`src/rtl/mem_access_ctrl.sv`:
```
// -----------------------------------------------------------------------------
// mem_access_ctrl
//
// Memory-stage bus controller sitting directly after the MMU. For each
// load/store it either raises an exception (MMU fault or misalignment) or runs
// one req/ack transaction on the external memory bus, stalling the pipeline
// while the bus is busy. Load data is returned lane-aligned and sign- or
// zero-extended.
//
// Parameters:
//   TIMEOUT    maximum number of WAIT cycles before aborting with a bus timeout
//
// Ports:
//   clk        clock, all state changes on the rising edge
//   clr        asynchronous active-low reset
//   req        load/store request from the MEM stage (held until stage advances)
//   we         1 = store, 0 = load
//   size       00 byte, 01 half, 10/11 word
//   lsigned    sign-extend load data when 1
//   paddr      physical address from the MMU
//   mmu_error  MMU page-mismatch flag
//   mmu_en     user mode; mmu_error is only honoured when set
//   wdata      right-aligned store data
//   rdata      extended load data, valid in the DONE cycle (registered)
//   stall      pipeline hold request
//   exc        one-cycle exception pulse
//   exc_code   01 MMU fault, 10 misaligned, 11 bus timeout, 00 when exc = 0
//   bus_req    bus request (registered)
//   bus_we     bus write (registered)
//   bus_addr   word-aligned bus address (registered)
//   bus_be     little-endian byte enables (registered)
//   bus_wdata  store data shifted onto the active lanes (registered)
//   bus_ack    slave completion; bus_rdata valid in the same cycle
//   bus_rdata  bus read data
// -----------------------------------------------------------------------------
module mem_access_ctrl #(
  parameter logic [7:0] TIMEOUT = 8'd255
) (
  input  logic        clk,
  input  logic        clr,
  input  logic        req,
  input  logic        we,
  input  logic [1:0]  size,
  input  logic        lsigned,
  input  logic [31:0] paddr,
  input  logic        mmu_error,
  input  logic        mmu_en,
  input  logic [31:0] wdata,
  output logic [31:0] rdata,
  output logic        stall,
  output logic        exc,
  output logic [1:0]  exc_code,
  output logic        bus_req,
  output logic        bus_we,
  output logic [31:0] bus_addr,
  output logic [3:0]  bus_be,
  output logic [31:0] bus_wdata,
  input  logic        bus_ack,
  input  logic [31:0] bus_rdata
);

  localparam logic [1:0] ST_IDLE = 2'd0;
  localparam logic [1:0] ST_WAIT = 2'd1;
  localparam logic [1:0] ST_DONE = 2'd2;

  localparam logic [1:0] CODE_NONE    = 2'b00;
  localparam logic [1:0] CODE_MMU     = 2'b01;
  localparam logic [1:0] CODE_ALIGN   = 2'b10;
  localparam logic [1:0] CODE_TIMEOUT = 2'b11;

  // Select the addressed lane(s) of a right-shifted word and extend them.
  function automatic logic [31:0] extend_load(input logic [31:0] sh,
                                              input logic [1:0]  sz,
                                              input logic        sg);
    logic [31:0] res;
    case (sz)
      2'b00:   res = {{24{sg & sh[7]}}, sh[7:0]};
      2'b01:   res = {{16{sg & sh[15]}}, sh[15:0]};
      default: res = sh;
    endcase
    return res;
  endfunction

  // State and per-transaction context
  logic [1:0]  state_r;
  logic [7:0]  cnt_r;
  logic        tmo_r;
  logic [1:0]  off_r;
  logic [1:0]  size_r;
  logic        sign_r;
  logic        we_r;

  // Combinational decode
  logic        mmu_fault_s;
  logic        misalign_s;
  logic        start_s;
  logic [3:0]  be_s;
  logic [31:0] wdata_sh_s;
  logic [8:0]  cnt_next_s;
  logic        ack_s;
  logic        tmo_hit_s;
  logic [31:0] rd_shift_s;
  logic [31:0] rd_ext_s;
  logic        stall_s;
  logic        exc_s;
  logic [1:0]  exc_code_s;

  // Fault and alignment checks against the live request.
  always_comb begin
    mmu_fault_s = mmu_en & mmu_error;
    misalign_s  = 1'b0;
    case (size)
      2'b00:   misalign_s = 1'b0;
      2'b01:   misalign_s = paddr[0];
      default: misalign_s = (paddr[1:0] != 2'b00);
    endcase
    start_s = (state_r == ST_IDLE) & req & ~mmu_fault_s & ~misalign_s;
  end

  // Byte enables and lane-shifted store data for the request being launched.
  always_comb begin
    be_s = 4'b0000;
    case (size)
      2'b00:   be_s = 4'b0001 << paddr[1:0];
      2'b01:   be_s = 4'b0011 << paddr[1:0];
      default: be_s = 4'b1111;
    endcase
    wdata_sh_s = wdata << {paddr[1:0], 3'b000};
  end

  // Bus completion / timeout decisions while a transaction is in flight.
  // An ack in the cycle the counter would reach TIMEOUT wins over the timeout.
  always_comb begin
    cnt_next_s = {1'b0, cnt_r} + 9'd1;
    ack_s      = (state_r == ST_WAIT) & bus_ack;
    if (state_r == ST_WAIT) begin
      tmo_hit_s = ~bus_ack & (cnt_next_s >= {1'b0, TIMEOUT});
    end else begin
      tmo_hit_s = 1'b0;
    end
  end

  // Load data extraction uses the offset and size captured at request time.
  always_comb begin
    rd_shift_s = bus_rdata >> {off_r, 3'b000};
    rd_ext_s   = extend_load(rd_shift_s, size_r, sign_r);
  end

  // Pipeline-facing handshake; forced low while reset is asserted so that a
  // reset mid-transaction releases the pipeline immediately.
  always_comb begin
    stall_s    = 1'b0;
    exc_s      = 1'b0;
    exc_code_s = CODE_NONE;
    if (!clr) begin
      stall_s    = 1'b0;
      exc_s      = 1'b0;
      exc_code_s = CODE_NONE;
    end else begin
      case (state_r)
        ST_IDLE: begin
          if (req) begin
            if (mmu_fault_s) begin
              exc_s      = 1'b1;
              exc_code_s = CODE_MMU;
            end else if (misalign_s) begin
              exc_s      = 1'b1;
              exc_code_s = CODE_ALIGN;
            end else begin
              stall_s = 1'b1;
            end
          end else begin
            stall_s = 1'b0;
          end
        end
        ST_WAIT: begin
          stall_s = 1'b1;
        end
        ST_DONE: begin
          if (tmo_r) begin
            exc_s      = 1'b1;
            exc_code_s = CODE_TIMEOUT;
          end else begin
            exc_s = 1'b0;
          end
        end
        default: begin
          stall_s = 1'b0;
        end
      endcase
    end
  end

  assign stall    = stall_s;
  assign exc      = exc_s;
  assign exc_code = exc_code_s;

  // Controller state, timeout counter and pending-timeout flag.
  always_ff @(posedge clk or negedge clr) begin
    if (!clr) begin
      state_r <= ST_IDLE;
      cnt_r   <= 8'd0;
      tmo_r   <= 1'b0;
    end else begin
      case (state_r)
        ST_IDLE: begin
          if (start_s) begin
            cnt_r   <= 8'd0;
            tmo_r   <= 1'b0;
            state_r <= ST_WAIT;
          end else begin
            state_r <= ST_IDLE;
          end
        end
        ST_WAIT: begin
          if (ack_s) begin
            state_r <= ST_DONE;
          end else if (tmo_hit_s) begin
            cnt_r   <= cnt_next_s[7:0];
            tmo_r   <= 1'b1;
            state_r <= ST_DONE;
          end else begin
            cnt_r   <= cnt_next_s[7:0];
          end
        end
        ST_DONE: begin
          // req is still the same instruction here, so it is not sampled.
          tmo_r   <= 1'b0;
          state_r <= ST_IDLE;
        end
        default: begin
          tmo_r   <= 1'b0;
          state_r <= ST_IDLE;
        end
      endcase
    end
  end

  // Registered bus outputs plus the context needed to decode the read data.
  always_ff @(posedge clk or negedge clr) begin
    if (!clr) begin
      bus_req   <= 1'b0;
      bus_we    <= 1'b0;
      bus_addr  <= 32'h0000_0000;
      bus_be    <= 4'b0000;
      bus_wdata <= 32'h0000_0000;
      off_r     <= 2'b00;
      size_r    <= 2'b00;
      sign_r    <= 1'b0;
      we_r      <= 1'b0;
    end else begin
      case (state_r)
        ST_IDLE: begin
          if (start_s) begin
            bus_req   <= 1'b1;
            bus_we    <= we;
            bus_addr  <= {paddr[31:2], 2'b00};
            bus_be    <= be_s;
            bus_wdata <= wdata_sh_s;
            off_r     <= paddr[1:0];
            size_r    <= size;
            sign_r    <= lsigned;
            we_r      <= we;
          end else begin
            bus_req <= 1'b0;
          end
        end
        ST_WAIT: begin
          if (ack_s || tmo_hit_s) begin
            bus_req <= 1'b0;
          end else begin
            bus_req <= 1'b1;
          end
        end
        ST_DONE: begin
          bus_req <= 1'b0;
        end
        default: begin
          bus_req <= 1'b0;
        end
      endcase
    end
  end

  // Load result register; stores and timeouts leave it untouched.
  always_ff @(posedge clk or negedge clr) begin
    if (!clr) begin
      rdata <= 32'h0000_0000;
    end else begin
      if (ack_s && !we_r) begin
        rdata <= rd_ext_s;
      end else begin
        rdata <= rdata;
      end
    end
  end

endmodule
```
`config.mk`:
```
export PLATFORM = asap7
export DESIGN_NAME = mem_access_ctrl
export DESIGN_NICKNAME = d
export VERILOG_FILES = /design/src/rtl/mem_access_ctrl.sv
export SDC_FILE = /design/constraint.sdc
export NUM_CORES = 1
export LEC_CHECK = 0
export BUFFER_PORTS_ARGS = -buffer_cell BUFx2_ASAP7_75t_R
export CAP_MARGIN = 20
export CORE_UTILIZATION = 35
export CORNER = BC
export DETAILED_ROUTE_END_ITERATION = 8
export HOLD_SLACK_MARGIN = 6.0
export SYNTH_ARGS = -nofsm -noshare
export SYNTH_HDL_FRONTEND = slang
export SYNTH_SLANG_ARGS = --single-unit
```
`constraint.sdc`:
```
# times in ps, capacitances in fF
create_clock -name clk -period 385 [get_ports clk]
set_input_delay 0 -clock clk [delete_from_list [all_inputs] [get_ports clk]]
set_output_delay 0 -clock clk [all_outputs]
set_load 1 [all_outputs]
```
==> flow_summary.ini, run 1 <==
[run_status]
status = finished, final reports clean

[detailed_routing]
wl_mm = 2.696
vias = 8991
vias_per_cell = 6.087
drt-initial-drc-count = 230
avg_wl_per_cell_microns = 1.825
detail-route-antenna-nets = 0
drt_drc_violations_left = 0
drtPass1Iterations = 4

[clocking]
cts_resized = 0
clock_tree.root_cell = BUFx4_ASAP7_75t_R
cts_tree = done
clkTransAtPathRegs_ps = 12
clock_sinks = 116
clk-insertion-delay-late_ps = 61
cts_inserted_buffers = 17
clockBufferDepth = 2
postCtsSetupRepairBufs = 0
clock_tree.htree_level_count = 4

[sta]
worstMarginPinSlew_ps = 150.5
skew_ps = 3.369
final.setup.tns_ps = 0
setup_viol_count_final = 0
final-max-slew-violation-count = 0
hold_viol_final = 0
layout_worst_path_cycle_share_pct = 77.55
fin_hold_ws_ps = 7.785
setup_ws_ps = 86.44
fmax_ghz = 3.349
setup_repair_after_global_routing_missed_its_margin = false
max_slew_margin_pct = 52.97
finalCriticalPeriod_ps = 298.6

[worst_setup_path]
r2r.worst_path.cells = 6
critical_path_class = register to register
worstPathRequired_ps = 431
worst-endpoint-arrival_ps = 345
worstSetupStartpointType = register
path_max_fanout = 21
critPathCaptureType = register

[power]
power.clock.fraction_pct = 26.5
peakVddDrop_v = 0.005078
pwr_density_cell_mw_per_mm2 = 15270
power.share.sequential_pct = 32.2
internal-power_w = 0.001529
share_comb_of_total_power_pct = 41.3
sw_frac_of_total_pct = 31.19
switching_power_w = 0.0006932
cellLeakagePower_nw = 75.71

[placed_design]
place_congestion = 0.5465
post-place-ws_ps = 103.5
io_buffer_count = 209
place.detailed.hpwl_mm = 1.717

[die]
die_w_microns = 18.26
die_area_sq_um = 333.5
initial_core_utilization_pct = 35.87
ios = 212
fp.coreArea_sq_um = 258.1
row_count = 59
die_height_microns = 18.26

[global_route]
grt_use_total_pct = 9.168
grt_first_pass_wirelength_mm = 3.942
first_global_vias = 7759
grt_start_max_net_pins = 81
grt-ovfl-total = 0

[logic_synthesis]
leading_area_contributor_after_synthesis = DFFASRHQNx1_ASAP7_75t_R
synth_cells = 674
synth_warnings = 1
synth_seq_cells = 116
synth_top_area_share_pct = 47.50
yosysSeqAreaShare_pct = 47.50
synth_top_cells_by_area = DFFASRHQNx1_ASAP7_75t_R 48%, AO21x1_ASAP7_75t_R 11%, AND2x2_ASAP7_75t_R 8.5%
post_synth.cell_area_avg_sq_um = 0.1373
distinct_cells_synth = 36
synth_area_sq_um = 92.57

[min_path]
worstHoldPathCells = 7
hp-class = input pin to register

[finish]
most-common-layout-cells = 582 x BUFx2_ASAP7_75t_R, 116 x DFFASRHQNx1_ASAP7_75t_R, 116 x TIEHIx1_ASAP7_75t_R
mostFrequentLayoutCell = BUFx2_ASAP7_75t_R
drive_gt1_share_pct = 56.66
finish.net_count = 1453
synthToLayoutAreaGrowth_pct = 57.21
num_antenna_cells = 0
fillers = 1465

[job]
max-cap-violations = 0
## path summary, 6_finish.rpt
path                               startpoint       endpoint  slack, ps
max in group asynchronous                 clr  bus_wdata[19]        328
worst min register to register      rdata[20]      rdata[20]         39
min in group asynchronous                 clr       off_r[0]          8
worst min-delay path            bus_rdata[17]      rdata[17]          8
worst max-delay path                 off_r[1]      rdata[26]         86
worst max register to register       off_r[1]      rdata[26]         86
## cell families (layout without fill, tap and decap cells)
kind of cell / count (synthesis) / after routing / synth area share [%]
AOI/OAI and AO/OA: 224 / 224 / 25.72
xor gates and xnor gates: 3 / 3 / 0.5198
buffers and inverters: 162 / 731 / 10.06
DFF: 116 / 116 / 47.50
other: 2 / 118 / 0.09450
and+or+nand+nor: 167 / 167 / 16.10
## synth_stat cells (all sizes together)
cell       instances
BUF               49
AND2              91
AO32              10
OAI22              1
OA21              14
AND4               3
NOR2               8
AOI21             22
AOI211             1
AO221              9
OA33               1
AO21             114
OAI21              2
OR4                5
XOR2               2
OR5                2
TIELO              1
DFFASRHQN        116
OR2               20
INV              113
TIEHI              1
OA211             18
AOI22             25
AND3              14
OR3                9
NAND2             15
AO22               7
XNOR2              1
## worst max-delay path, stage by stage, from the launching register on
cell and delay, ps:
DFFASRHQNx1_ASAP7_75t_R 84, INVx2_ASAP7_75t_R 46, AOI21x1_ASAP7_75t_R 16, OR4x1_ASAP7_75t_R 30, AND3x1_ASAP7_75t_R 60, AOI22x1_ASAP7_75t_R 22
BUFx2_ASAP7_75t_R 17
## state kept, by name, indices dropped and copies added (netlist names)
signal and cells:
bus_wdata 32, rdata 32, bus_addr 30, cnt_r 8, bus_be 4, off_r 2
size_r 2, state_r 2, bus_req 1, sign_r 1, tmo_r 1, we_r 1
## final cells by class
type	count	area [sq um]	share of cell area [%]
flip-flops and latches	116	43.97	30.22
well taps	118	3.441	2.364
repair buffers	587	43.05	29.59
clock inverters	4	0.3353	0.2304
multi-input cells	394	39.21	26.94
clock buffers	27	5.365	3.687
inverters	113	4.986	3.427
tie cells	118	5.161	3.547
## metrics by stage
step           std cells  total power, W  utilization [%]  cell area [sq um]
2_1_floorplan        790        0.001205                -              97.64
3_3_place_gp        1073        0.001432            43.64              112.6
3_5_place_dp        1073        0.001435            43.64              112.6
4_1_cts             1329        0.002146            52.21              134.7
5_1_grt             1477        0.002298            56.39              145.5
6_report            1477        0.002223            56.39              145.5
## per-layer routing
metal | vias to the layer above | track usage, % | wire length, microns
M7 | - | 0 | 0
M5 | 0 | 3.379 | 116
M4 | 127 | 2.651 | 259
M6 | 0 | 0 | 0
M2 | 4800 | 20.60 | 976
M1 | 3458 | - | -
M3 | 606 | 18.30 | 1345
## power by group through the flow
stage          clock network (W)  logic, W  registers, W
3_3_place_gp                   0  0.000710      0.000722
5_1_grt                 0.000610  0.000964      0.000725
2_1_floorplan                  0  0.000503      0.000703
4_1_cts                 0.000596  0.000834      0.000716
6_report                0.000589  0.000917      0.000717
3_5_place_dp                   0  0.000711      0.000723
## repair_timing
item,CTS,global route
hold buffers,225,148
endpoints found under the setup margin,0,0
endpoints found under the hold margin,149,72
Power figures use the tool's default switching activity.
==> run 2: changes to the inputs <==
Clock period 385 ps to 270 ps, I/O delays scaled along.
==> flow_summary.ini, run 2 (synthesis results as in run 1) <==
[die]
die_height_microns = 18.26
fp.coreArea_sq_um = 258.1
die_area_sq_um = 333.5
row_count = 59
die_w_microns = 18.26
ios = 212
initial_core_utilization_pct = 35.87

[clocking]
clockBufferDepth = 2
clock_tree.root_cell = BUFx4_ASAP7_75t_R
clock_sinks = 116
cts_inserted_buffers = 17
clk-insertion-delay-late_ps = 61
cts_resized = 0
clkTransAtPathRegs_ps = 11
clock_tree.htree_level_count = 4
cts_tree = done

[job]
max-cap-violations = 0

[global_route]
grt_use_total_pct = 9.324
grt_first_pass_wirelength_mm = 4.040
first_global_vias = 7970
grt_start_max_net_pins = 93
grt-ovfl-total = 0

[finish]
biggestRegsByFlops = bus_wdata: 32 flops, rdata: 32 flops, bus_addr: 30 flops
finish.instance_area_sq_um = 146.5
num_antenna_cells = 0
drive_gt1_share_pct = 57.07
most-common-layout-cells = 581 x BUFx2_ASAP7_75t_R, 116 x DFFASRHQNx1_ASAP7_75t_R, 116 x TIEHIx1_ASAP7_75t_R
synthToLayoutAreaGrowth_pct = 58.25
finish.net_count = 1466
mostFrequentLayoutCell = BUFx2_ASAP7_75t_R

[sta]
layout_worst_path_cycle_share_pct = 92.44
setup_repair_after_global_routing_missed_its_margin = false
worstMarginPinSlew_ps = 189.1
skew_ps = 3.693
finalCriticalPeriod_ps = 249.6
setup_ws_ps = 20.42
final.setup.tns_ps = 0
max_slew_margin_pct = 40.91
hold_viol_final = 0
final-max-slew-violation-count = 0
fmax_ghz = 4.007
setup_viol_count_final = 0

[detailed_routing]
drt-initial-drc-count = 172
avg_wl_per_cell_microns = 1.856
vias_per_cell = 6.166
wl_mm = 2.766
drt_drc_violations_left = 0
vias = 9188
detail-route-antenna-nets = 0
drtPass1Iterations = 4

[worst_setup_path]
r2r.worst_path.cells = 6
worstSetupStartpointType = register
crit-reg2reg-capture = bus_addr[18]
regToRegSetupSlack_ps = 23
critPathCaptureType = output pin
worst-endpoint-arrival_ps = 250
critical_path_class = register to output pin
worstPathRequired_ps = 270
crit-reg2reg-launch = state_r[1]
path_max_fanout = 13

[min_path]
holdCritStartpoint = bus_rdata[16]
hp-class = input pin to register
min_to = rdata[16]
worstHoldPathCells = 7

[run_status]
status = finished, final reports clean

[placed_design]
place_area_sq_um = 113.8
io_buffer_count = 209
place.detailed.hpwl_mm = 1.760
place_congestion = 0.5592
post-place-ws_ps = 52.82

[power]
cellLeakagePower_nw = 76.73
pwr_density_cell_mw_per_mm2 = 21530
peakVddDrop_v = 0.008135
==> run 2: timing repair <==
action	4_1_cts	5_1_grt
setup endpoints to repair	1	1
cloned	1	0
pin swaps	1	1
hold endpoints to repair	229	72
setup buffers	0	2
hold buffers	225	145
==> run 2: per-stage QoR <==
| step | utilization, % | cells | power (W) | hold WS [ps] |
|---|---|---|---|---|
| 6_report | 56.76 | 1490 | 0.003154 | 7.578 |
| 3_5_place_dp | 44.11 | 1086 | 0.002059 | 7.823 |
| 2_1_floorplan | - | 790 | 0.001719 | -16.90 |
| 4_1_cts | 52.60 | 1343 | 0.003038 | -33.63 |
| 3_3_place_gp | 44.11 | 1086 | 0.002055 | 8.722 |
| 5_1_grt | 56.76 | 1490 | 0.003257 | 5.179 |
==> run 2: area by class of cell <==
| cell class | instances | area (sq um) |
|---|---|---|
| tie | 118 | 5.161 |
| tap | 118 | 3.441 |
| sequential | 116 | 43.97 |
| fill | 1443 | 111.6 |
| multi-input combinational | 395 | 39.32 |
| clock buffer | 26 | 4.986 |
| timing repair buffer | 599 | 44.21 |
| inverter | 113 | 4.986 |
| clock inverter | 5 | 0.4082 |
==> run 2: power by group <==
group          switching [W]  internal, W
sequential          0.000128     0.000889
clock               0.000285     0.000522
combinational       0.000593     0.000737
total                0.00101      0.00215
==> run 2: worst max-delay path, stage by stage, from the launching register on <==
cell and delay [ps]:
DFFASRHQNx1_ASAP7_75t_R 56, AND3x1_ASAP7_75t_R 25, OA211x2_ASAP7_75t_R 34, BUFx6f_ASAP7_75t_R 17, OR2x2_ASAP7_75t_R 24, AND2x2_ASAP7_75t_R 17
BUFx2_ASAP7_75t_R 13
==> run 2: routing by layer <==
| layer | wire, microns | global-route usage (%) | part of all wire (%) | vias up |
|---|---|---|---|---|
| M3 | 1373 | 18.59 | 50 | 657 |
| M7 | 0 | 0 | 0 | - |
| M6 | 0 | 0 | 0 | 0 |
| M5 | 120 | 3.296 | 4.3 | 0 |
| M1 | - | - | - | 3487 |
| M2 | 990 | 20.56 | 36 | 4903 |
| M4 | 282 | 3.238 | 10 | 141 |
==> run 2: worst max-delay path by stage <==
stage,startpoint,endpoint,slack (ps),depth (start not counted)
2_1_floorplan,state_r[1],cnt_r[6],85,6
3_3_place_gp,state_r[1],cnt_r[7],56,6
3_5_place_dp,state_r[0],bus_be[0],53,6
4_1_cts,state_r[0],stall,3,6
5_1_grt,state_r[1],stall,11,6
6_report,state_r[1],stall,20,6
==> run 3: changes to the inputs <==
Settings changed: ABC_AREA set to 1.
==> flow_summary.ini, run 3 <==
[run_status]
status = finished, final reports clean

[power]
cellLeakagePower_nw = 79.62
power.share.sequential_pct = 30.1
power.clock.fraction_pct = 22.1
peakVddDrop_v = 0.009405
switching_power_w = 0.001232
internal-power_w = 0.002450
sw_frac_of_total_pct = 33.47
share_comb_of_total_power_pct = 47.9
pwr_density_cell_mw_per_mm2 = 23740

[sta]
worstMarginPinSlew_ps = 161.4
setup_repair_after_global_routing_missed_its_margin = false
final.setup.tns_ps = 0
hold_viol_final = 0
max_slew_margin_pct = 49.57
layout_worst_path_cycle_share_pct = 95.67
finalCriticalPeriod_ps = 258.3
final-max-slew-violation-count = 0
fmax_ghz = 3.871
setup_viol_count_final = 0
skew_ps = 3.532

[job]
max-cap-violations = 0

[placed_design]
place.detailed.hpwl_mm = 1.844
io_buffer_count = 209
place_congestion = 0.5619

[detailed_routing]
detail-route-antenna-nets = 0
avg_wl_per_cell_microns = 1.786
m3_length_mm = 1.476
wl_m4_microns = 274
drt_drc_violations_left = 0
drtPass1Iterations = 4
route.layer.m2.wl_mm = 1.001
drt-initial-drc-count = 210
vias = 9638
vias_per_cell = 5.979
wl_mm = 2.879

[die]
row_count = 61
die_area_sq_um = 347.3
fp.coreArea_sq_um = 273.0
initial_core_utilization_pct = 35.48
die_w_microns = 18.64
die_height_microns = 18.64
ios = 212

[logic_synthesis]
yosysSeqAreaShare_pct = 45.39
post_synth.cell_area_avg_sq_um = 0.1316
synth_adder_area_share_pct = 0
synth_seq_cells = 116
synth_compound_area_share_pct = 28.25
synth_top_area_share_pct = 45.39
synthSimpleGateAreaFrac_pct = 15.03
post_synth_most_frequent_cells = 143 x INVx1_ASAP7_75t_R, 116 x DFFASRHQNx1_ASAP7_75t_R, 85 x AO21x1_ASAP7_75t_R, 50 x AOI21x1_ASAP7_75t_R, 47 x OA21x2_ASAP7_75t_R
leading_area_contributor_after_synthesis = DFFASRHQNx1_ASAP7_75t_R
synth_cells = 736
synth_top_cells_by_area = DFFASRHQNx1_ASAP7_75t_R 45%, AO21x1_ASAP7_75t_R 7.7%, INVx1_ASAP7_75t_R 6.5%
yosys_most_used_dff = DFFASRHQNx1_ASAP7_75t_R
largest_family_of_logic_cells_by_synthesized_area = compound AO/OA/AOI/OAI gates
yosysMostFrequentCell = INVx1_ASAP7_75t_R
synth_warnings = 1
synth_area_sq_um = 96.88
synth-xor-area-share_pct = 0.4966
synthArstFlopShare_pct = 100.0
distinct_cells_synth = 31

[finish]
most-common-layout-cells = 636 x BUFx2_ASAP7_75t_R, 143 x INVx1_ASAP7_75t_R, 116 x DFFASRHQNx1_ASAP7_75t_R, 116 x TIEHIx1_ASAP7_75t_R, 85 x AO21x1_ASAP7_75t_R
fillers = 1508
drive_gt1_share_pct = 53.02
biggestRegsByFlops = bus_wdata: 32 flops, rdata: 32 flops, bus_addr: 30 flops
finish.net_count = 1584
num_antenna_cells = 0
mostFrequentLayoutCell = BUFx2_ASAP7_75t_R
synthToLayoutAreaGrowth_pct = 60.07
finalCoreUtilization_pct = 56.80

[clocking]
postCtsSetupRepairBufs = 0
clock_tree.htree_level_count = 4
clock_sinks = 116
clkTransAtPathRegs_ps = 10
cts_inserted_buffers = 17
clock_tree.root_cell = BUFx4_ASAP7_75t_R
hold_buffers = 241
clk-insertion-delay-late_ps = 61
cts_tree = done
cts_resized = 0
clockBufferDepth = 2

[global_route]
first_global_vias = 8350
grt-ovfl-total = 0
grt_use_total_pct = 9.451
grt_start_max_net_pins = 62
grt_first_pass_wirelength_mm = 4.187

[min_path]
hp-class = input pin to register

[worst_setup_path]
worstPathRequired_ps = 316
worstSetupStartpointType = register
path_max_fanout = 11
critical_path.endpoint = rdata[21]
crit-reg2reg-launch = off_r[1]
critPathCaptureType = register
crit-reg2reg-capture = rdata[21]
regToRegSetupSlack_ps = 12
r2r.worst_path.cells = 7
timing.critical_path.from = off_r[1]
worst-endpoint-arrival_ps = 305
critical_path_class = register to register
run 3: cell count changes after synthesis, sizes merged, moves of 9 or more:
cell,delta
NOR2,+36
AO221,-9
AOI21,+28
AND2,-56
NAND2,+24
OR2,-18
OA21,+33
OAI21,+25
INV,+34
AOI22,-11
AO21,-28
AND3,+29
run 3: how the worst min path moves through the flow:
| stage | startpoint | endpoint | slack (ps) | depth (start not counted) |
|---|---|---|---|---|
| floorplan | clr | bus_addr[10] | -17 | 0 |
| global placement | clr | bus_addr[13] | 3 | 1 |
| detailed placement | clr | bus_addr[13] | 2 | 1 |
| CTS | bus_rdata[26] | rdata[26] | -33 | 4 |
| global route | paddr[26] | bus_addr[26] | 6 | 7 |
| finish | size[0] | size_r[0] | 7 | 6 |
run 3: layout make-up:
class | instances | area [sq um] | area share [%]
Sequential cell | 116 | 43.97 | 28.35
Tap cell | 122 | 3.558 | 2.294
Timing Repair Buffer | 654 | 48.01 | 30.96
Tie cell | 118 | 5.161 | 3.328
Multi-Input combinational cell | 424 | 42.41 | 27.35
Inverter | 147 | 6.488 | 4.184
Clock buffer | 26 | 5.074 | 3.272
Clock inverter | 5 | 0.4082 | 0.2632
run 3: critical path, cell delays in order (launching register included):
cell                     delay (ps)
DFFASRHQNx1_ASAP7_75t_R          65
INVx1_ASAP7_75t_R                35
NOR2x1_ASAP7_75t_R               43
INVx1_ASAP7_75t_R                37
OA21x2_ASAP7_75t_R               24
BUFx2_ASAP7_75t_R                14
AOI21x1_ASAP7_75t_R               7
BUFx2_ASAP7_75t_R                15
run 3: layer usage:
layer	track usage (%)	share of wire, %
M7	0	0
M3	19.24	51
M5	2.981	4.4
M4	3.171	9.5
M2	20.97	35
M6	0	0
run 3: through the flow:
step / cells / area, sq um / hold WS [ps] / worst slack [ps] / total power [W]
after global routing: 1612 / 155.1 / 6.127 / 1.846 / 0.003817
final: 1612 / 155.1 / 6.966 / 11.69 / 0.003682
after CTS: 1426 / 141.5 / -32.73 / 18.61 / 0.003520
after floorplan: 852 / 102.0 / -16.90 / 62.01 / 0.002092
after global placement: 1154 / 118.5 / 2.539 / 44.67 / 0.002498
after detailed placement: 1154 / 118.5 / 2.003 / 40.30 / 0.002504
run 3: cells by family after synthesis:
kind of cell,Yosys count
AO/OA/AOI/OAI,256
flip-flops,116
buffers and inverters,194
XOR/XNOR,3
other,2
AND/OR/NAND/NOR,165
run 3: power groups by stage:
stage | sequential (W) | combinational [W] | clock [W]
2_1_floorplan | 0.00109 | 0.00100 | 0
3_3_place_gp | 0.00111 | 0.00138 | 0
3_5_place_dp | 0.00112 | 0.00139 | 0
4_1_cts | 0.00111 | 0.00159 | 0.000822
5_1_grt | 0.00112 | 0.00185 | 0.000845
6_report | 0.00111 | 0.00176 | 0.000812
